## config.mk

```make
export PLATFORM = asap7
export DESIGN_NAME = load_tile_packer
export DESIGN_NICKNAME = d
export VERILOG_FILES = /design/src/rtl/load_tile_packer.sv
export SDC_FILE = /design/constraint.sdc
export NUM_CORES = 1
export LEC_CHECK = 0
export BUFFER_PORTS_ARGS = -buffer_cell BUFx4_ASAP7_75t_R
export CAP_MARGIN = 10
export CELL_PAD_IN_SITES_DETAIL_PLACEMENT = 0
export CELL_PAD_IN_SITES_GLOBAL_PLACEMENT = 1
export CORE_ASPECT_RATIO = 0.75
export CORE_MARGIN = 1.5
export CORE_UTILIZATION = 52
export CORNER = WC
export CTS_CLUSTER_DIAMETER = 40
export DETAILED_ROUTE_END_ITERATION = 10
export MAX_ROUTING_LAYER = M5
export PLACE_DENSITY = 0.85
export SYNTH_ARGS = -nofsm -noshare
export SYNTH_HDL_FRONTEND = slang
export SYNTH_SLANG_ARGS = --single-unit
```

## constraint.sdc

```tcl
# times in ps, capacitances in fF
create_clock -name clk -period 5410 [get_ports clk]
set_input_delay 541 -clock clk [delete_from_list [all_inputs] [get_ports clk]]
set_output_delay 541 -clock clk [all_outputs]
set_load 2 [all_outputs]
```

## src/rtl/load_tile_packer.sv

```systemverilog
// load_tile_packer
//
// Feeds the tile buffer file. Each load command consumes up to CAPACITY input
// elements, packs them little-endian into TILE_WIDTH-bit tiles (element k of
// a tile lands in byte lane k), and always issues exactly TILE_COUNT tile
// writes. The last partial tile and any unused tiles are written as zero, so
// the buffer file's per-buffer tile index wraps back to 0 after every load.
//
// Handshake: an input element transfers on a rising clk edge where in_valid
// and in_ready are both high. in_ready never depends on in_valid. in_data
// must be stable while in_valid is high. in_valid is ignored outside PACK.
//
// Ports:
//   clk          rising-edge clock
//   reset        asynchronous, active-high reset
//   start        load command strobe, sampled only in IDLE
//   dest_buffer  target buffer, latched on start
//   length       element count to consume, latched on start (clamped to CAPACITY)
//   in_valid     input element valid
//   in_data      input element
//   in_ready     block accepts in_data this cycle
//   write_enable one-cycle tile write strobe
//   write_data   packed tile (holds its value between writes)
//   write_buffer latched dest_buffer
//   busy         high whenever the FSM is not in IDLE
//   done         one-cycle pulse when a load completes
//   state_dbg    current FSM state (IDLE=0, PACK=1, PAD=2, FINISH=3)
module load_tile_packer #(
  parameter int BUFFER_WIDTH = 1024,
  parameter int BUFFER_COUNT = 2,
  parameter int TILE_WIDTH   = 256,
  parameter int DATA_WIDTH   = 8,
  parameter int LEN_WIDTH    = 20,
  localparam int BUF_W = (BUFFER_COUNT > 1) ? $clog2(BUFFER_COUNT) : 1
) (
  input  logic                  clk,
  input  logic                  reset,
  input  logic                  start,
  input  logic [BUF_W-1:0]      dest_buffer,
  input  logic [LEN_WIDTH-1:0]  length,
  input  logic                  in_valid,
  input  logic [DATA_WIDTH-1:0] in_data,
  output logic                  in_ready,
  output logic                  write_enable,
  output logic [TILE_WIDTH-1:0] write_data,
  output logic [BUF_W-1:0]      write_buffer,
  output logic                  busy,
  output logic                  done,
  output logic [1:0]            state_dbg
);

  localparam int TILE_BYTES = TILE_WIDTH / DATA_WIDTH;
  localparam int TILE_COUNT = BUFFER_WIDTH / TILE_WIDTH;
  localparam int CAPACITY   = TILE_COUNT * TILE_BYTES;
  localparam int LANE_W     = (TILE_BYTES > 1) ? $clog2(TILE_BYTES) : 1;
  localparam int CNT_W      = $clog2(CAPACITY + 1);
  localparam int TW_W       = $clog2(TILE_COUNT + 1);

  typedef enum logic [1:0] {
    IDLE   = 2'd0,
    PACK   = 2'd1,
    PAD    = 2'd2,
    FINISH = 2'd3
  } state_t;

  state_t                state;
  logic [BUF_W-1:0]      buf_q;
  logic [CNT_W-1:0]      eff_len;
  logic [CNT_W-1:0]      accept_cnt;
  logic [LANE_W-1:0]     lane;
  logic [TW_W-1:0]       tiles_written;
  logic [TILE_WIDTH-1:0] acc;

  logic [CNT_W-1:0]      len_clamped;
  logic [CNT_W-1:0]      accept_cnt_inc;
  logic [TW_W-1:0]       tiles_written_inc;
  logic [TILE_WIDTH-1:0] acc_merged;
  logic                  accept;
  logic                  tile_full;
  logic                  last_elem;

  // Lengths beyond one buffer are truncated; the excess is never consumed.
  assign len_clamped = (length > LEN_WIDTH'(CAPACITY)) ? CNT_W'(CAPACITY)
                                                       : length[CNT_W-1:0];

  assign in_ready          = (state == PACK) && (accept_cnt < eff_len);
  assign accept            = in_valid && in_ready;
  assign accept_cnt_inc    = accept_cnt + CNT_W'(1);
  assign tiles_written_inc = tiles_written + TW_W'(1);
  assign tile_full         = (lane == LANE_W'(TILE_BYTES - 1));
  assign last_elem         = (accept_cnt_inc == eff_len);

  // Accumulator with the incoming element dropped into its byte lane. Lanes
  // above the current one are still zero because acc clears per tile.
  always_comb begin
    acc_merged = acc;
    acc_merged[int'(lane) * DATA_WIDTH +: DATA_WIDTH] = in_data;
  end

  assign write_buffer = buf_q;
  assign busy         = (state != IDLE);
  assign state_dbg    = state;

  always_ff @(posedge clk or posedge reset) begin
    if (reset) begin
      state         <= IDLE;
      buf_q         <= '0;
      eff_len       <= '0;
      accept_cnt    <= '0;
      lane          <= '0;
      tiles_written <= '0;
      acc           <= '0;
      write_enable  <= 1'b0;
      write_data    <= '0;
      done          <= 1'b0;
    end else begin
      write_enable <= 1'b0;
      done         <= 1'b0;
      case (state)
        IDLE: begin
          if (start) begin
            buf_q         <= dest_buffer;
            eff_len       <= len_clamped;
            accept_cnt    <= '0;
            lane          <= '0;
            tiles_written <= '0;
            acc           <= '0;
            state         <= (len_clamped != '0) ? PACK : PAD;
          end
        end
        PACK: begin
          if (accept) begin
            accept_cnt <= accept_cnt_inc;
            if (tile_full || last_elem) begin
              // write_data is a separate register, so the next element can
              // be accepted into the cleared accumulator in the same cycle
              // the tile write is presented.
              write_enable  <= 1'b1;
              write_data    <= acc_merged;
              acc           <= '0;
              lane          <= '0;
              tiles_written <= tiles_written_inc;
              if (last_elem) begin
                state <= (tiles_written_inc < TW_W'(TILE_COUNT)) ? PAD : FINISH;
              end
            end else begin
              acc  <= acc_merged;
              lane <= lane + 1'b1;
            end
          end
        end
        PAD: begin
          write_enable  <= 1'b1;
          write_data    <= '0;
          tiles_written <= tiles_written_inc;
          if (tiles_written_inc == TW_W'(TILE_COUNT)) begin
            state <= FINISH;
          end
        end
        FINISH: begin
          // done is registered, so it appears the cycle after the final
          // tile write, while the FSM is already back in IDLE.
          done  <= 1'b1;
          state <= IDLE;
        end
        default: state <= IDLE;
      endcase
    end
  end

endmodule

```

==> results of run 1 <==
## flip-flops by register name, summed over array words and instances, names as in the netlist
signal	flops
acc	256
accept_cnt	8
done	1
eff_len	8
lane	5
state_dbg	2
tiles_written	3
write_buffer	1
write_data	256
write_enable	1
## per-stage QoR
step                      setup WS [ps]  util (%)  power, mW  area (um2)  instances
final                              4156      58.0      0.336         483       4002
after global routing               4126      58.0      0.348         483       4002
after CTS                          4184      58.0      0.336         483       4002
after detailed placement           4195      56.6      0.269         471       3947
after global placement             4203      56.6      0.268         471       3947
after floorplan                    2209         -      0.240         464       3827
## Yosys cell counts, types with 2 or more instances
master                   number
OAI21x1_ASAP7_75t_R          51
XNOR2x2_ASAP7_75t_R           9
NOR2x1_ASAP7_75t_R          148
OAI22x1_ASAP7_75t_R           2
AND2x2_ASAP7_75t_R           87
AO33x2_ASAP7_75t_R           29
AO21x1_ASAP7_75t_R          454
BUFx3_ASAP7_75t_R            11
AO22x1_ASAP7_75t_R            8
BUFx2_ASAP7_75t_R           425
AOI211x1_ASAP7_75t_R          2
OA211x2_ASAP7_75t_R          97
XOR2x2_ASAP7_75t_R            3
AND4x1_ASAP7_75t_R           73
OR4x1_ASAP7_75t_R             9
DFFASRHQNx1_ASAP7_75t_R     541
MAJx2_ASAP7_75t_R             3
BUFx6f_ASAP7_75t_R            7
NAND2x1_ASAP7_75t_R         117
AO32x1_ASAP7_75t_R          160
OA21x2_ASAP7_75t_R           64
INVx1_ASAP7_75t_R           506
OR5x1_ASAP7_75t_R             4
AOI21x1_ASAP7_75t_R          38
AND5x1_ASAP7_75t_R           47
AND3x1_ASAP7_75t_R          233
OR3x1_ASAP7_75t_R            44
OR2x2_ASAP7_75t_R            23
AO221x1_ASAP7_75t_R          81
## cells by family after synthesis
| family | synth area share, % |
|---|---|
| flops | 46.6 |
| compound gates | 23.8 |
| buf+inv | 12.6 |
| simple gates | 16.4 |
| other cells | 0.00994 |
| xor+xnor | 0.437 |
| fa+ha+maj | 0.0895 |
## power by group
group          total (mW)  switching, mW  internal (mW)
clock network      0.0678         0.0334         0.0341
logic               0.164         0.0988         0.0611
registers           0.104        0.00975         0.0933
## cells in the final DEF, fill, tap and decap left out, types with 2 or more instances in the layout
cell type and count:
INVx1_ASAP7_75t_R 505, INVx4_ASAP7_75t_R 4, XNOR2x2_ASAP7_75t_R 9, AO21x2_ASAP7_75t_R 2, AOI211x1_ASAP7_75t_R 2, INVx5_ASAP7_75t_R 5
OA211x2_ASAP7_75t_R 97, AOI21x1_ASAP7_75t_R 38, INVx3_ASAP7_75t_R 6, NAND2x1_ASAP7_75t_R 117, AND3x1_ASAP7_75t_R 233, BUFx16f_ASAP7_75t_R 28
OR2x2_ASAP7_75t_R 23, DFFASRHQNx1_ASAP7_75t_R 541, BUFx8_ASAP7_75t_R 4, OAI22x1_ASAP7_75t_R 2, OR3x1_ASAP7_75t_R 44, BUFx3_ASAP7_75t_R 9
AO22x1_ASAP7_75t_R 8, TIEHIx1_ASAP7_75t_R 541, AO221x1_ASAP7_75t_R 81, MAJx2_ASAP7_75t_R 3, AO21x1_ASAP7_75t_R 452, OA21x2_ASAP7_75t_R 64
NOR2x1_ASAP7_75t_R 148, AND5x1_ASAP7_75t_R 47, AND2x2_ASAP7_75t_R 87, BUFx6f_ASAP7_75t_R 3, OR4x1_ASAP7_75t_R 9, BUFx4_ASAP7_75t_R 295
BUFx2_ASAP7_75t_R 14, AND4x1_ASAP7_75t_R 73, OR5x1_ASAP7_75t_R 4, XOR2x2_ASAP7_75t_R 3, BUFx5_ASAP7_75t_R 17, OAI21x1_ASAP7_75t_R 51
AO33x2_ASAP7_75t_R 29, BUFx10_ASAP7_75t_R 4, AO32x1_ASAP7_75t_R 160
## final cells by class
class	instances	area, um2	area share, %
clock buffer	40	10.8	2.23
clock inverter	15	1.33	0.275
inverter	506	22.2	4.59
multi-input combinational	1794	179	37.1
sequential	541	205	42.4
tap	231	6.74	1.39
tie	541	23.7	4.90
timing repair buffer	334	34.0	7.05
## worst max-delay path by stage
| stage | startpoint | to | cells past startpoint |
|---|---|---|---|
| finish | accept_cnt[2] | write_data[19] | 10 |
| global route | accept_cnt[2] | write_data[83] | 10 |
| CTS | accept_cnt[2] | write_data[83] | 10 |
| detailed placement | in_valid | write_data[221] | 7 |
| global placement | in_valid | write_data[19] | 7 |
| floorplan | reset | acc[0] | 1 |
## layer usage
layer	GRT usage (%)	part of all wire [%]	vias up
M1	-	-	11600
M2	32.2	38	18100
M3	23.2	46	2843
M4	2.58	14	288
M5	1.48	2.4	0
M6	-	0	0
M7	-	0	-
==> summary.txt, run 1 <==
=================================================================================================
Run status ......................................................................... finished with violations
Failing checks ..................................................................... max-slew violations
Maximum single-stage delay on the critical path ....................................       152 ps
Average wire per cell in the routed design .........................................      2.68 um
Cell class contributing the biggest share of worst-path delay ...................... simple AND/OR/NAND/NOR gates
Synthesized area per cell ..........................................................    0.134 um2
Synth warn .........................................................................            1
Core Region ........................................................................      833 um2
# H-tree levels ....................................................................            1
Hold-critical path depth ...........................................................            1
Total of fill cells in the finished design .........................................         4550
Wl on M2 ...........................................................................      4050 um
Worst clock skew on the final layout ...............................................      19.0 ps
Floorplan die area .................................................................     1030 um2
Wire length of the first global-routing pass .......................................     16200 um
RR Endpoint ........................................................................ write_data[19]
Net count of the finished layout ...................................................         3781
Worst setup path category .......................................................... register to register
CTS Buf Count ......................................................................           30
Via density ........................................................................         8.19
Number of vias in the routed layout ................................................        32800
Via count of the first global-routing pass .........................................        27700
Normalized max-slew margin .........................................................       -2.53%
Clock-pin transition on the worst setup and hold timing paths ......................        24 ps
R2r worst-path depth ...............................................................           10
Horiz. Die Dim .....................................................................      36.6 um
Number of iterations in the first detailed-routing pass ............................            5
Max_cap viols ......................................................................            0
Static Leakage .....................................................................      5450 nW
R2R Path Start ..................................................................... accept_cnt[2]
Kind of end point of the critical path .............................................     register
Clock tree buffer depth ............................................................            3
Share of the synthesized area in the top cell type .................................        46.6%
Min-delay worst type ............................................................... register to register
Sequential-to-total area share from yosys stat .....................................        46.6%
Final period demand of the worst path ..............................................      1254 ps
Detailed-routed wire length on M3 ..................................................      4970 um
Port-buffer cells ..................................................................          295
Worst min-delay path startpoint ....................................................     acc[174]
Pin count of the biggest net entering global routing ...............................          116
Number of design-rule violations left by the first detailed-router iteration .......         1343
Detailed-route DRC error count .....................................................            0
Routed length on M4 ................................................................      1460 um
Fraction of final layout cells with drive strength greater than 1 ..................        18.9%
CP arrival .........................................................................      1361 ps
Cells taking the most area after synthesis ......................................... DFFASRHQNx1_ASAP7_75t_R, AO21x1_ASAP7_75t_R, BUFx2_ASAP7_75t_R, INVx1_ASAP7_75t_R, AND3x1_ASAP7_75t_R
Maximum fanout encountered on the critical timing path .............................           70
Finish-stage setup viols ...........................................................            0
Initial standard-cell utilization of the core ......................................        52.8%
Remaining Overflow, GRT ............................................................            0
Min Hold Slack .....................................................................      80.1 ps
Maximum clock frequency ............................................................      798 MHz
Clock tree from TritonCTS ..........................................................         done
Estimated wirelength of the detail-placed design ...................................      6790 um
Number of antenna repair diodes ....................................................            0
Syn Inst Count .....................................................................         3287
Clock insertion delay at the later pin of the skew report ..........................       153 ps
Final Wtd Congestion ...............................................................        0.610
Number of placement rows ...........................................................           92
Total of hold buffers inserted after clock tree synthesis ..........................            0
Post-synthesis async set-or-reset flop share .......................................         100%
Transition time at the pin with the least slew margin ..............................       328 ps
Internal reg-to-reg setup slack ....................................................      4156 ps
Netlist area before placement ......................................................      440 um2
Type of element launching the critical path ........................................     register
Final Cycle Share ..................................................................        23.2%
Num Clock Sinks ....................................................................          541
Endpoint with the worst hold slack .................................................     acc[174]
Chip Height ........................................................................      28.2 um
Highest ir drop seen on vdd ........................................................   0.000357 V
Total of cells resized after clock tree synthesis ..................................            0
Max-slew violation total from the final report .....................................           31
Power per cell area ................................................................   695 nW/um2
Most common cell type on the critical path ......................................... BUFx3_ASAP7_75t_R
Critical Path, Cell by Cell ........................................................ OR5x1, OR2x6, XNOR2x2, OA211x2, OA31x2, AND2x4, OR3x1, BUFx3, BUFx3, AO221x1
Hold violation count in the final report ...........................................            0
Cell with the biggest individual delay on the critical path ........................ BUFx3_ASAP7_75t_R
Number of buffers inserted to repair setup after CTS ...............................            0
WP buf/inv .........................................................................            2
Count of state elements after synthesis ............................................          541
Residual antenna-violating net count after detailed routing ........................            0
Number of distinct library cell variants in the gate-level netlist after synthesis .           40
Overall track demand over capacity in global routing ...............................        15.8%
Commonest register cell after synthesis ............................................ DFFASRHQNx1_ASAP7_75t_R
Cell type contributing the most total cell area after synthesis .................... DFFASRHQNx1_ASAP7_75t_R
Unrepaired setup endpoints after global routing ....................................        false
Aggregate routed wire length .......................................................     10700 um
Required time of the critical path .................................................      5518 ps
Final sum of negative setup slack ..................................................         0 ps
Clk root buf ....................................................................... BUFx8_ASAP7_75t_R
P&R area growth vs syn .............................................................        9.83%
Top Ports ..........................................................................          296
=================================================================================================
Power figures use the tool's default switching activity.
==> run 2: changes to the inputs <==
CORE_UTILIZATION = 49   (was 52)
PLACE_DENSITY = 0.81   (was 0.85)
clock period = 1315 ps   (was 5410 ps; I/O delays follow)
==> summary.txt, run 2 (synthesized netlist as in run 1, its figures left out) <==
===========================================================================================
Remaining Overflow, GRT ......................................................            0
R2r worst-path depth .........................................................            7
Maximum fanout encountered on the critical timing path .......................           56
Hold violation count in the final report .....................................            0
Number of design-rule violations left by the first detailed-router iteration .         1298
Post-route insts no fill .....................................................         4018
Type of element launching the critical path ..................................     register
Transition time at the pin with the least slew margin ........................       299 ps
Final Cycle Share ............................................................        69.5%
Top Ports ....................................................................          296
Min Hold Slack ...............................................................      15.5 ps
Critical Path, Cell by Cell .................................................. OR3x1, OR3x1, BUFx3, AND2x4, OR3x1, BUFx2, AO21x1
Max_cap viols ................................................................            0
CTS Buf Count ................................................................           31
Estimated wirelength of the detail-placed design .............................      7020 um
Util after Layout ............................................................        54.7%
Number of antenna repair diodes ..............................................            0
Worst clock skew on the final layout .........................................      22.1 ps
Final Wtd Congestion .........................................................        0.607
Pin count of the biggest net entering global routing .........................          105
Min-delay worst type ......................................................... input port to async pin
Total of fill cells in the finished design ...................................         4747
Residual antenna-violating net count after detailed routing ..................            0
Clock-pin transition on the worst setup and hold timing paths ................        25 ps
Max-slew violation total from the final report ...............................            0
Final sum of negative setup slack ............................................         0 ps
Floorplan die area ...........................................................     1090 um2
Port-buffer cells ............................................................          295
Finish-stage setup viols .....................................................            0
R2R Path Start ...............................................................      lane[1]
Total of cells resized after clock tree synthesis ............................            0
P&R area growth vs syn .......................................................        10.2%
Number of buffers inserted to repair setup after CTS .........................            0
Commonest cells after routing, fill and taps aside ........................... DFFASRHQNx1_ASAP7_75t_R, TIEHIx1_ASAP7_75t_R, INVx1_ASAP7_75t_R, AO21x1_ASAP7_75t_R, BUFx4_ASAP7_75t_R
Placement-stage cell area ....................................................      472 um2
Via density ..................................................................         8.28
Num Clock Sinks ..............................................................          541
Worst setup path category .................................................... register to register
Kind of end point of the critical path .......................................     register
Largest regs ................................................................. acc x256, write_data x256
Static Leakage ...............................................................      5470 nW
CP arrival ...................................................................      1023 ps
Average wire per cell in the routed design ...................................      2.79 um
Fin worst setup slack ........................................................       402 ps
Unrepaired setup endpoints after global routing ..............................        false
Final period demand of the worst path ........................................       913 ps
RR Endpoint .................................................................. write_data[115]
Run status ................................................................... finished, final reports clean
Horiz. Die Dim ...............................................................      37.6 um
Total of hold buffers inserted after clock tree synthesis ....................            0
Core Region ..................................................................      886 um2
Detailed-route DRC error count ...............................................            0
Maximum single-stage delay on the critical path ..............................       147 ps
Net count of the finished layout .............................................         3789
Wire length of the first global-routing pass .................................     16700 um
Clock tree buffer depth ......................................................            3
Normalized max-slew margin ...................................................        6.65%
Most common cell type on the critical path ................................... OR3x1_ASAP7_75t_R
Required time of the critical path ...........................................      1425 ps
Number of iterations in the first detailed-routing pass ......................            6
Highest ir drop seen on vdd ..................................................    0.00155 V
Tot Pwr ......................................................................      1.37 mW
Clk root buf ................................................................. BUFx8_ASAP7_75t_R
Aggregate routed wire length .................................................     11200 um
Clock tree from TritonCTS ....................................................         done
Place WS .....................................................................       432 ps
Via count of the first global-routing pass ...................................        28000
Placed cell count ............................................................         3961
Number of placement rows .....................................................           95
Overall track demand over capacity in global routing .........................        15.5%
Chip Height ..................................................................      29.0 um
# H-tree levels ..............................................................            1
Initial standard-cell utilization of the core ................................        49.6%
Fraction of final layout cells with drive strength greater than 1 ............        19.1%
Number of vias in the routed layout ..........................................        33300
Internal reg-to-reg setup slack ..............................................       402 ps
Power per cell area ..........................................................  2840 nW/um2
Clock insertion delay at the later pin of the skew report ....................       154 ps
Non-Filler Cell Area, Final ..................................................      485 um2
Maximum clock frequency ......................................................     1090 MHz
Cell with the biggest individual delay on the critical path .................. DFFASRHQNx1_ASAP7_75t_R
===========================================================================================
## run 2: final cells by class
cell class,instances,area [um2],area share [%]
flip-flops and latches,541,205,42.3
multi-input cells,1794,179,37.0
repair buffers,341,34.9,7.19
tie cells,541,23.7,4.88
inverters,506,22.3,4.60
clock buffers,40,10.8,2.23
well taps,238,6.94,1.43
clock inverters,17,1.66,0.343
## run 2: critical path: cells and delay by family (launching register included)
family | cells | cell delay, ps
compound gates | 1 | 57
buf+inv | 2 | 238
flops | 1 | 147
simple gates | 4 | 381
## run 2: how the worst max path moves through the flow
stage	to	startpoint
after floorplan	acc[0]	reset
after global placement	accept_cnt[6]	state_dbg[1]
after detailed placement	accept_cnt[6]	state_dbg[1]
after CTS	write_data[115]	lane[1]
after global routing	write_data[115]	lane[1]
final	write_data[115]	lane[1]
## run 2: routing by layer
layer	wire [um]	share of wire [%]	vias to the layer above	global-route usage, %
M4	1440	13	275	2.77
M2	4220	38	18700	31.2
M5	301	2.7	0	1.77
M1	-	-	11600	-
M3	5250	47	2687	22.9
M6	0	0	0	-
M7	0	0	-	-
## run 2: power by group
part           switching [mW]  internal, mW  total [mW]
Combinational           0.411         0.254       0.669
Sequential             0.0405         0.384       0.425
Clock                   0.139         0.141       0.280
==> run 3: changes to the inputs <==
clock period = 870 ps   (was 1315 ps; I/O delays follow)
==> summary.txt, run 3 (synthesized netlist as in run 1, its figures left out) <==
===========================================================================================
Clock-pin transition on the worst setup and hold timing paths ................        26 ps
Min-delay worst type ......................................................... input port to register
Placement-stage cell area ....................................................      475 um2
Required time of the critical path ...........................................       980 ps
Initial standard-cell utilization of the core ................................        49.6%
Worst clock skew on the final layout .........................................      17.8 ps
Place WS .....................................................................       103 ps
Clock tree buffer depth ......................................................            3
Run status ................................................................... finished, final reports clean
CP arrival ...................................................................       932 ps
Num Clock Sinks ..............................................................          541
Number of buffers inserted to repair setup after CTS .........................            0
Net count of the finished layout .............................................         3833
Non-Filler Cell Area, Final ..................................................      489 um2
Detailed-route DRC error count ...............................................            0
Number of design-rule violations left by the first detailed-router iteration .         1349
Placed cell count ............................................................         3986
Hold violation count in the final report .....................................            0
Via density ..................................................................         8.18
Core Region ..................................................................      886 um2
Floorplan die area ...........................................................     1090 um2
Tot Pwr ......................................................................      2.11 mW
Number of vias in the routed layout ..........................................        33200
Maximum single-stage delay on the critical path ..............................       136 ps
Residual antenna-violating net count after detailed routing ..................            0
Kind of end point of the critical path .......................................     register
CTS Buf Count ................................................................           30
Remaining Overflow, GRT ......................................................            0
Pin count of the biggest net entering global routing .........................           97
Aggregate routed wire length .................................................     11100 um
Overall track demand over capacity in global routing .........................        15.6%
Final sum of negative setup slack ............................................         0 ps
Static Leakage ...............................................................      5560 nW
Clock insertion delay at the later pin of the skew report ....................       153 ps
Number of iterations in the first detailed-routing pass ......................            5
Type of element launching the critical path ..................................     register
Highest ir drop seen on vdd ..................................................    0.00198 V
Top Ports ....................................................................          296
Horiz. Die Dim ...............................................................      37.6 um
Clock tree from TritonCTS ....................................................         done
Maximum fanout encountered on the critical timing path .......................           79
Final Cycle Share ............................................................        94.5%
Max_cap viols ................................................................            0
Final period demand of the worst path ........................................       822 ps
Util after Layout ............................................................        55.2%
Power per cell area ..........................................................  4320 nW/um2
Max-slew violation total from the final report ...............................            0
Transition time at the pin with the least slew margin ........................       319 ps
Chip Height ..................................................................      29.0 um
Port-buffer cells ............................................................          295
Maximum clock frequency ......................................................     1220 MHz
Post-route insts no fill .....................................................         4061
Final Wtd Congestion .........................................................        0.632
Commonest cells after routing, fill and taps aside ........................... DFFASRHQNx1_ASAP7_75t_R, TIEHIx1_ASAP7_75t_R, INVx1_ASAP7_75t_R, AO21x1_ASAP7_75t_R, BUFx4_ASAP7_75t_R
Internal reg-to-reg setup slack ..............................................        48 ps
Cell class contributing the biggest share of worst-path delay ................ compound AO/OA/AOI/OAI gates
Average wire per cell in the routed design ...................................      2.74 um
WP buf/inv ...................................................................            1
Estimated wirelength of the detail-placed design .............................      7200 um
Clk root buf ................................................................. BUFx8_ASAP7_75t_R
Wire length of the first global-routing pass .................................     16800 um
Fin worst setup slack ........................................................      47.6 ps
Fraction of final layout cells with drive strength greater than 1 ............        20.0%
Largest regs ................................................................. acc x256, write_data x256
Finish-stage setup viols .....................................................            0
Number of placement rows .....................................................           95
# H-tree levels ..............................................................            1
Critical Path, Cell by Cell .................................................. OR5x1, OR2x6, XNOR2x2, OA211x2, OA31x2, NAND2x2, BUFx6f, OAI21x1, AO32x1
P&R area growth vs syn .......................................................        11.2%
Min Hold Slack ...............................................................      8.35 ps
Unrepaired setup endpoints after global routing ..............................        false
Normalized max-slew margin ...................................................       0.169%
Cell with the biggest individual delay on the critical path .................. DFFASRHQNx1_ASAP7_75t_R
Number of antenna repair diodes ..............................................            0
Worst setup path category .................................................... register to register
Via count of the first global-routing pass ...................................        28500
===========================================================================================
run 3: area by class of cell:
class / count / area (um2)
clock inverter: 9 / 0.773
clock buffer: 46 / 12.3
timing repair buffer: 386 / 38.9
fill: 4891 / 397
multi-input combinational: 1794 / 179
tie: 541 / 23.7
tap: 238 / 6.94
sequential: 541 / 205
inverter: 506 / 22.3
run 3: where the power goes:
group	switching (mW)	total, mW	internal [mW]
combinational	0.627	1.03	0.398
clock	0.207	0.444	0.237
sequential	0.0604	0.642	0.580
run 3: worst min-delay path: cells and delay by family:
kind,cells,cell delay (ps)
buffers and inverters,1,37
AO/OA/AOI/OAI,1,29
AND/OR/NAND/NOR,1,30
run 3: path summary, 6_finish.rpt:
path	startpoint	endpoint	cells past startpoint
setup / recovery	accept_cnt[2]	acc[35]	9
hold / removal	in_valid	accept_cnt[0]	3
setup reg to reg	accept_cnt[2]	acc[35]	9
hold reg to reg	acc[60]	acc[60]	1
max in group asynchronous	reset	write_data[255]	5
min in group asynchronous	reset	acc[61]	4
run 3: timing repair:
item	in CTS	in global routing
resized for setup	0	0
hold endpoints to repair	64	0
hold buffers	19	0
run 3: routing by layer:
metal	track usage, %	share of wire, %	up-vias	routed length [um]
M1	-	-	11700	-
M2	31.7	38	18500	4230
M3	22.6	46	2724	5080
M4	2.71	13	287	1490
M5	2.00	3.0	0	333
M6	-	0	0	0
M7	-	0	-	0
